File: src/rtl/debouncer_multi.sv
// N-channel debouncer: synchroniser, stability counter and registered clean level per channel,
// plus registered rise/fall/long-press pulses and a combined any_event flag.
module debouncer_multi #(
  parameter int       N_CH       = 4,
  parameter int       CNT_W      = 16,
  parameter int       STABLE_CYC = 1000,
  parameter int       LONG_CYC   = 50000,
  parameter int       SYNC_STG   = 2,
  parameter bit       INIT_LVL   = 1'b0
) (
  input  logic            clk,
  input  logic            rst,
  input  logic [N_CH-1:0] noisy_in,
  input  logic            tick,
  output logic [N_CH-1:0] clean_out,
  output logic [N_CH-1:0] rise_pulse,
  output logic [N_CH-1:0] fall_pulse,
  output logic [N_CH-1:0] long_pulse,
  output logic            any_event
);

  localparam logic [CNT_W-1:0] STABLE_LAST = CNT_W'(STABLE_CYC - 1);

  logic [N_CH-1:0] sync_q [SYNC_STG];
  logic [N_CH-1:0] sync_s;
  logic [N_CH-1:0] rise_d, fall_d, long_d;

  always_ff @(posedge clk) begin
    if (rst) begin
      for (int i = 0; i < SYNC_STG; i++) sync_q[i] <= {N_CH{INIT_LVL}};
    end else begin
      sync_q[0] <= noisy_in;
      for (int i = 1; i < SYNC_STG; i++) sync_q[i] <= sync_q[i-1];
    end
  end

  assign sync_s = sync_q[SYNC_STG-1];

  for (genvar c = 0; c < N_CH; c++) begin : g_ch
    logic [CNT_W-1:0] cnt;
    logic             clean_q;
    logic             fire;

    // A level change is accepted only on the tick that completes the stable run.
    assign fire      = (sync_s[c] != clean_q) && tick && (cnt == STABLE_LAST);
    assign rise_d[c] = fire && sync_s[c];
    assign fall_d[c] = fire && !sync_s[c];
    assign clean_out[c] = clean_q;

    always_ff @(posedge clk) begin
      if (rst) begin
        cnt     <= '0;
        clean_q <= INIT_LVL;
      end else if (sync_s[c] == clean_q) begin
        cnt <= '0;
      end else if (fire) begin
        cnt     <= '0;
        clean_q <= sync_s[c];
      end else if (tick) begin
        cnt <= cnt + 1'b1;
      end
    end

    if (LONG_CYC > 0) begin : g_long
      localparam logic [CNT_W-1:0] LONG_LAST = CNT_W'(LONG_CYC - 1);
      logic [CNT_W-1:0] hcnt;
      logic             armed;

      assign long_d[c] = clean_q && tick && armed && (hcnt == LONG_LAST);

      // Disarmed channels hold hcnt until clean_out drops, so it never wraps.
      always_ff @(posedge clk) begin
        if (rst) begin
          hcnt  <= '0;
          armed <= 1'b1;
        end else if (!clean_q) begin
          hcnt  <= '0;
          armed <= 1'b1;
        end else if (tick && armed) begin
          if (hcnt == LONG_LAST) armed <= 1'b0;
          else                   hcnt  <= hcnt + 1'b1;
        end
      end
    end else begin : g_nolong
      assign long_d[c] = 1'b0;
    end
  end

  always_ff @(posedge clk) begin
    if (rst) begin
      rise_pulse <= '0;
      fall_pulse <= '0;
      long_pulse <= '0;
      any_event  <= 1'b0;
    end else begin
      rise_pulse <= rise_d;
      fall_pulse <= fall_d;
      long_pulse <= long_d;
      any_event  <= |{rise_d, fall_d, long_d};
    end
  end

endmodule

File: config.mk
export PLATFORM = ihp-sg13g2
export DESIGN_NAME = debouncer_multi
export DESIGN_NICKNAME = d
export VERILOG_FILES = /design/src/rtl/debouncer_multi.sv
export SDC_FILE = /design/constraint.sdc
export NUM_CORES = 1
export LEC_CHECK = 0
export BUFFER_PORTS_ARGS = -buffer_cell sg13g2_buf_2
export CAP_MARGIN = 10
export CORE_MARGIN = 20
export CORE_UTILIZATION = 50
export CTS_BUF_LIST = sg13g2_buf_4 sg13g2_buf_8 sg13g2_buf_16
export CTS_CLUSTER_DIAMETER = 60
export DETAILED_ROUTE_END_ITERATION = 7
export MAX_ROUTING_LAYER = Metal4
export PLACE_DENSITY = 0.72
export SETUP_SLACK_MARGIN = 0.02
export SYNTH_ARGS = -nofsm -noshare
export SYNTH_HDL_FRONTEND = slang
export SYNTH_SLANG_ARGS = --single-unit
File: constraint.sdc
create_clock -name clk -period 1.5 [get_ports clk]
set_input_delay 0.15 -clock clk [delete_from_list [all_inputs] [get_ports clk]]
set_output_delay 0.15 -clock clk [all_outputs]
set_load 0.005 [all_outputs]
==> results of run 1 <==
[synthesized netlist by cell type (all sizes together)]
cell type / number
and3: 13
nand2: 41
xor2: 64
inv: 26
or3: 9
nand4: 39
nor2b: 18
and4: 10
xnor2: 49
nand2b: 13
a21o: 3
a21oi: 27
tiehi: 1
or4: 3
or2: 5
nor2: 134
o21ai: 11
nor4: 23
dfrbpq: 157
buf: 50
nor3: 27
nand3: 44
nand3b: 4
and2: 11
mux2: 4
[through the flow]
stage                     setup WS [ns]  utilization  hold WS (ns)
after detailed placement        0.06125       0.5627        0.2520
after floorplan                  0.2758            -        0.2401
after CTS                        0.1599       0.6219       0.01976
after global placement           0.1329       0.5627        0.2472
final                            0.1819       0.6219       0.02873
after global routing            0.04887       0.6219       0.02002
[state kept, by name (all words and copies together), names as in the netlist]
| signal | count |
|---|---|
| g_ch.g_long.armed | 4 |
| rise_pulse | 4 |
| sync_q | 8 |
| g_ch.clean_q | 4 |
| fall_pulse | 4 |
| any_event | 1 |
| long_pulse | 4 |
| g_ch.cnt | 64 |
| g_ch.g_long.hcnt | 64 |
[report_power, final]
part	total (mW)	switching (mW)	internal [mW]
sequential	5.67	0.00470	5.67
combinational	0.112	0.0778	0.0337
clock	4.53	1.36	3.16
[worst max-delay path, stage by stage (launching register included)]
cell and delay [ns]:
dfrbpq_1 0.25, xor2_1 0.18, nand3_1 0.10, nor4_1 0.23, or2_1 0.21, buf_2 0.15
nor2_1 0.06
[final timing paths]
path                            depth (start not counted)                                   to                         start  slack [ns]
worst max-delay path                                    6         g_ch[1].cnt[15]$_SDFFE_PP0P_  g_ch[1].clean_q$_SDFFE_PP0P_        0.18
worst max register to register                          6         g_ch[1].cnt[15]$_SDFFE_PP0P_  g_ch[1].clean_q$_SDFFE_PP0P_        0.18
worst min-delay path                                    3  g_ch[3].g_long.hcnt[0]$_SDFFE_PP0P_                          tick        0.03
worst min register to register                          1              sync_q[0][4]$_SDFF_PP0_       sync_q[0][0]$_SDFF_PP0_        0.26
[area by class of cell]
class	instances	area [sq um]	share of cell area
timing repair buffer	81	696.7	0.04138
multi-input combinational	552	5646	0.3354
sequential	157	7691	0.4568
clock buffer	49	1504	0.08934
inverter	26	141.5	0.008406
tie	157	1139	0.06768
clock inverter	3	16.33	0.0009699
[layout by cell type (no fill, tap or decap), types with 29 or more instances in the layout]
cell / instances
buf_1: 49
buf_8: 34
nand3_1: 44
xor2_1: 64
nand2_1: 40
nor2_1: 134
inv_1: 29
xnor2_1: 49
dfrbpq_1: 157
nand4_1: 39
tiehi: 157
[logic make-up after synthesis]
logic type | share of synthesized area
xor gates and xnor gates | 0.1177
buffers and inverters | 0.04207
AOI/OAI and AO/OA | 0.02787
DFF | 0.5521
and+or+nand+nor | 0.2545
muxes | 0.005210
other | 0.0005210
[timing repair]
action                    4_1_cts  5_1_grt
hold buffers                    5        0
setup buffers                   0        0
hold endpoints to repair        5        0
[routing by layer]
metal	vias to the layer above	wire, um	GRT usage
Metal5	-	0	-
Metal2	2271	10980	0.1619
Metal3	72	8010	0.09773
Metal1	3079	-	-
Metal4	0	240	0
==> key figures, run 1 <==
Floorplanning
  • Tap Count: 0
  • Die area: 42,820 sq um
  • Initial Util: 0.5146
  • Die height: 206.9 um
  • Site row count: 43
  • Chip width: 206.9 um
  • # IOs: 24
  • Core area: 27,070 sq um

Clocking
  • CTS buffer count: 49
  • Root buffer cell: buf_8
  • Max clock buf depth: 3
  • Level count of the clock H-tree: 5
  • PostCTS Resize Cnt: 0
  • CTS sink cnt: 157
  • CTS tree: built
  • Skew-Pair Late Insertion Delay: 0.37 ns
  • Clk slew on worst S/H paths: 0.02 ns

Global route
  • Vias in the first global route: 5,664
  • Largest net degree at the start of global routing: 17
  • Initial antenna violation count: 0
  • GRT overflow: 0
  • Global-route wire length before repair: 32,130 um
  • Total GRT Usage: 0.08755

Route
  • Vias post-DR: 5,422
  • ANT nets after route: 0
  • Final wirelength: 19,230 um
  • WL/cell: 18.76 um
  • Via density: 5.290
  • Drt pass-1 iters: 4
  • # DRC: 0
  • DRT iter0 DRCs: 212

Finish
  • ANT cells: 0
  • Area delta synth->final: 20.85%
  • Final Cell Area: 16,840 sq um
  • Non-filler cells, final: 1,025
  • Fillers: 1,344
  • Final net count: 1,031
  • Share of cells above drive strength 1: 0.07707

Timing
  • Fmax: 758.7 MHz
  • Slew Viols, Final: 0
  • RSZ-0062 raised after global routing: false
  • Max_slew headroom: 0.8603
  • Part of the cycle the worst path needs: 0.8787
  • Worst Tran Pin Value: 0.3503 ns
  • # setup viols final: 0
  • Fin. Hold Viols: 0
  • Final setup TNS: 0 ns
  • Max Clock Skew: 0.005810 ns
  • Post-layout min period: 1.318 ns
  • Max-fanout violation count: 1

Worst setup path
  • CP required: 1.75 ns
  • CP startpoint kind: flop
  • Worst Setup End Kind: flop
  • Critical Path AT: 1.56 ns
  • Crit Path Category: reg2reg
  • Crit path max fanout: 7

Logic synthesis
  • Yosys top cell area share: 0.5521
  • Syn avg cell area: 17.72 sq um
  • Mapped Area: 13,930 sq um
  • FF+latch count, synth: 157
  • Area contributors post-synth: dfrbpq_1 55%, nor2_1 7.0%, xor2_1 6.7%
  • Synthesis Warnings: 1
  • Post-synth cell types: 31
  • Synth area leader: dfrbpq_1
  • Syn Inst Count: 786
  • Sequential-to-total area share from yosys stat: 0.5521

Power
  • Tot Pwr: 10.31 mW
  • Leakage: 730.6 nW
  • Worst vdd ir: 5.793 mV
  • Power per cell area: 612.5 nW/um^2

Placed design
  • Port bufs: 23
  • Placed cells: 968
  • Hpwl dp: 14,030 um
  • Area post-placement: 15,230 sq um
  • Final GP Congestion: 0.5803

Run status
  • Status: complete, but fails checks
  • Failing checks: max-fanout violations

Run
  • Max-Cap Viols: 0

Min path
  • HP Class: in2reg
No activity file was read; power rests on OpenSTA's default activity.
==> run 2, diff against run 1 <==
--- a/config.mk
+++ b/config.mk
@@ -13,7 +13,7 @@
 export CTS_CLUSTER_DIAMETER = 60
 export DETAILED_ROUTE_END_ITERATION = 7
 export MAX_ROUTING_LAYER = Metal4
-export PLACE_DENSITY = 0.72
+export PLACE_DENSITY = 0.77
 export SETUP_SLACK_MARGIN = 0.02
 export SYNTH_ARGS = -nofsm -noshare
 export SYNTH_HDL_FRONTEND = slang
==> run 2 against run 1 <==
The run still ends with max-fanout violations unresolved. Clock skew rose by 0.0016 ns. Combinational power about the same. Hold slack improved by 0.085 ns. Final cell count grew 0.20%. Final area up 0.14%. Routed wire length grew 0.35%. Die area is the same. Non-clock buffer count up 2. Worst setup slack improved by 0.0086 ns. Total power is essentially flat. Critical path type unchanged. Largest cell class unchanged. Highest routed layer unchanged.
==> key figures, run 2 (synthesized netlist as in run 1, its figures left out) <==
Timing
  • Post-layout min period: 1.309 ns (was 1.318 ns)
  • # setup viols final: 0 (unchanged)
  • Final setup TNS: 0 ns (unchanged)
  • Max-fanout violation count: 1 (unchanged)
  • Slew Viols, Final: 0 (unchanged)
  • Part of the cycle the worst path needs: 0.8730 (was 0.8787)
  • Fmax: 763.7 MHz (was 758.7 MHz)
  • Fin. Hold Viols: 0 (unchanged)
  • RSZ-0062 raised after global routing: false (unchanged)
  • Max Clock Skew: 0.007415 ns (was 0.005810 ns)
  • Worst Tran Pin Value: 0.3021 ns (was 0.3503 ns)
  • Max_slew headroom: 0.8795 (was 0.8603)
  • Fin Hold WS: 0.1142 ns (was 0.02873 ns)

Placed design
  • Placed cells: 969 (was 968)
  • Port bufs: 23 (unchanged)
  • Area post-placement: 15,230 sq um (about the same)
  • Final GP Congestion: 0.5672 (was 0.5803)
  • Hpwl dp: 14,340 um (was 14,030 um)

Worst setup path
  • Worst Setup End Kind: flop (unchanged)
  • Crit Path Category: reg2reg (unchanged)
  • CP required: 1.75 ns (about the same)
  • CP peak stage delay: 0.27 ns (was 0.25 ns)
  • Critical Path AT: 1.56 ns (about the same)
  • Crit-path cells: nand4_1, nor4_1, a21oi_1, xnor2_1, nor2_1 (was xor2_1, nand3_1, nor4_1, or2_1, buf_2, nor2_1)
  • Max stage delay cell, worst path: nand4_1 (was dfrbpq_1)
  • Crit path max fanout: 6 (was 7)
  • CP startpoint kind: flop (unchanged)

Clocking
  • CTS buffer count: 49 (unchanged)
  • Max clock buf depth: 3 (unchanged)
  • Skew-Pair Late Insertion Delay: 0.37 ns (about the same)
  • Clk slew on worst S/H paths: 0.03 ns (was 0.02 ns)
  • CTS sink cnt: 157 (unchanged)
  • Level count of the clock H-tree: 5 (unchanged)
  • CTS tree: built (unchanged)
  • Root buffer cell: buf_8 (unchanged)

Floorplanning
  • Die area: 42,820 sq um (unchanged)
  • Initial Util: 0.5146 (unchanged)
  • # IOs: 24 (unchanged)
  • Tap Count: 0 (unchanged)
  • Core area: 27,070 sq um (unchanged)
  • Chip width: 206.9 um (unchanged)
  • Site row count: 43 (unchanged)
  • Die height: 206.9 um (unchanged)

Power
  • Clock share of power: 0.439 (about the same)
  • Sw frac: 0.1395 (was 0.1401)
  • Power per cell area: 611.2 nW/um^2 (was 612.5 nW/um^2)
  • Leakage: 725.3 nW (was 730.6 nW)
  • Sequential share of power: 0.551 (was 0.550)
  • Worst vdd ir: 8.766 mV (was 5.793 mV)
  • Proportion of power drawn by combinational gates: 0.011 (about the same)
  • Internal power: 8.866 mW (was 8.867 mW)
  • Switching power: 1.437 mW (was 1.445 mW)

Run status
  • Failing checks: max-fanout violations (unchanged)
  • Status: complete, but fails checks (unchanged)

Finish
  • Final net count: 1,033 (was 1,031)
  • Area delta synth->final: 21.02% (was 20.85%)
  • ANT cells: 0 (unchanged)
  • Final Cell Area: 16,860 sq um (was 16,840 sq um)
  • Biggest regs: g_ch.cnt x64, g_ch.g_long.hcnt x64, sync_q x8 (unchanged)
  • Most frequent cells in the layout: 157 x dfrbpq_1, 157 x tiehi, 134 x nor2_1, 64 x xor2_1, 49 x xnor2_1 (was 157 x dfrbpq_1, 157 x tiehi, 134 x nor2_1, 64 x xor2_1)
  • Share of cells above drive strength 1: 0.07984 (was 0.07707)
  • Fin util: 0.6227 (was 0.6219)
  • Non-filler cells, final: 1,027 (was 1,025)

Global route
  • Initial antenna violation count: 0 (unchanged)
  • Largest net degree at the start of global routing: 17 (unchanged)
  • Total GRT Usage: 0.08812 (was 0.08755)
  • Vias in the first global route: 5,656 (was 5,664)
  • Global-route wire length before repair: 32,410 um (was 32,130 um)
  • GRT overflow: 0 (unchanged)

Route
  • Vias post-DR: 5,452 (was 5,422)
  • Via density: 5.309 (was 5.290)
  • WL/cell: 18.79 um (was 18.76 um)
  • Final wirelength: 19,300 um (was 19,230 um)
  • DRT iter0 DRCs: 204 (was 212)
  • # DRC: 0 (unchanged)
  • ANT nets after route: 0 (unchanged)
  • Drt pass-1 iters: 5 (was 4)

Run
  • Max-Cap Viols: 0 (unchanged)

Min path
  • HP Class: in2reg (unchanged)
[run 2: changes by cell type in the layout (fill, tap and decap cells not counted)]
cell,previous run,this run
buf_2,26,29
buf_1,49,48
buf_8,34,33
dlygate4sd3_1,5,6
nor4_1,23,22
nor4_2,0,1
[run 2: power groups by stage]
stage	Clock (mW)	Combinational, mW	Sequential, mW
after floorplan	0	0.0810	5.72
after global placement	0	0.0939	5.72
after detailed placement	0	0.0946	5.72
after CTS	4.60	0.103	5.67
after global routing	4.80	0.127	5.67
final	4.52	0.111	5.67
[run 2: what timing repair did]
| item | CTS | global route |
|---|---|---|
| resized for setup | 0 | 1 |
| endpoints found under the hold margin | 4 | 1 |
| setup endpoints to repair | 0 | 13 |
| setup buffers | 0 | 0 |
| hold buffers | 5 | 1 |
[run 2: worst max-delay path, delay by kind of cell, from the launching register on]
kind | cells | cell delay, ns
simple gates | 3 | 0.58
flops | 1 | 0.24
compound gates | 1 | 0.23
xor+xnor | 1 | 0.14
[run 2: routing by layer]
layer / wire, um / track usage / vias to the layer above / share of wire
Metal5: 0 / - / - / 0
Metal4: 270 / 0 / 0 / 0.014
Metal3: 7697 / 0.09359 / 58 / 0.40
Metal2: 11330 / 0.1692 / 2315 / 0.59
Metal1: - / - / 3079 / -
[run 2: cell type report]
cell class	count	area [sq um]
Clock buffer	49	1504
Multi-Input combinational cell	552	5657
Inverter	26	141.5
Timing Repair Buffer	83	709.4
Sequential cell	157	7691
Clock inverter	3	16.33
Tie cell	157	1139
Fill cell	1362	10210
[run 2: per-stage QoR]
step,power [mW],setup slack (ns)
global route,10.60,0.03160
detailed placement,5.814,0.09407
global placement,5.813,0.1332
floorplan,5.799,0.2758
finish,10.30,0.1906
CTS,10.37,0.1183
[run 2: path summary, 6_finish.rpt]
check | startpoint | endpoint | slack, ns | cells past startpoint
worst max-delay path | g_ch[3].g_long.hcnt[1]$_SDFFE_PP0P_ | g_ch[3].g_long.hcnt[1]$_SDFFE_PP0P_ | 0.19 | 5
worst min-delay path | tick | g_ch[1].cnt[0]$_SDFFE_PP0P_ | 0.11 | 4
worst max register to register | g_ch[3].g_long.hcnt[1]$_SDFFE_PP0P_ | g_ch[3].g_long.hcnt[1]$_SDFFE_PP0P_ | 0.19 | 5
worst min register to register | sync_q[0][2]$_SDFF_PP0_ | sync_q[0][6]$_SDFF_PP0_ | 0.26 | 1
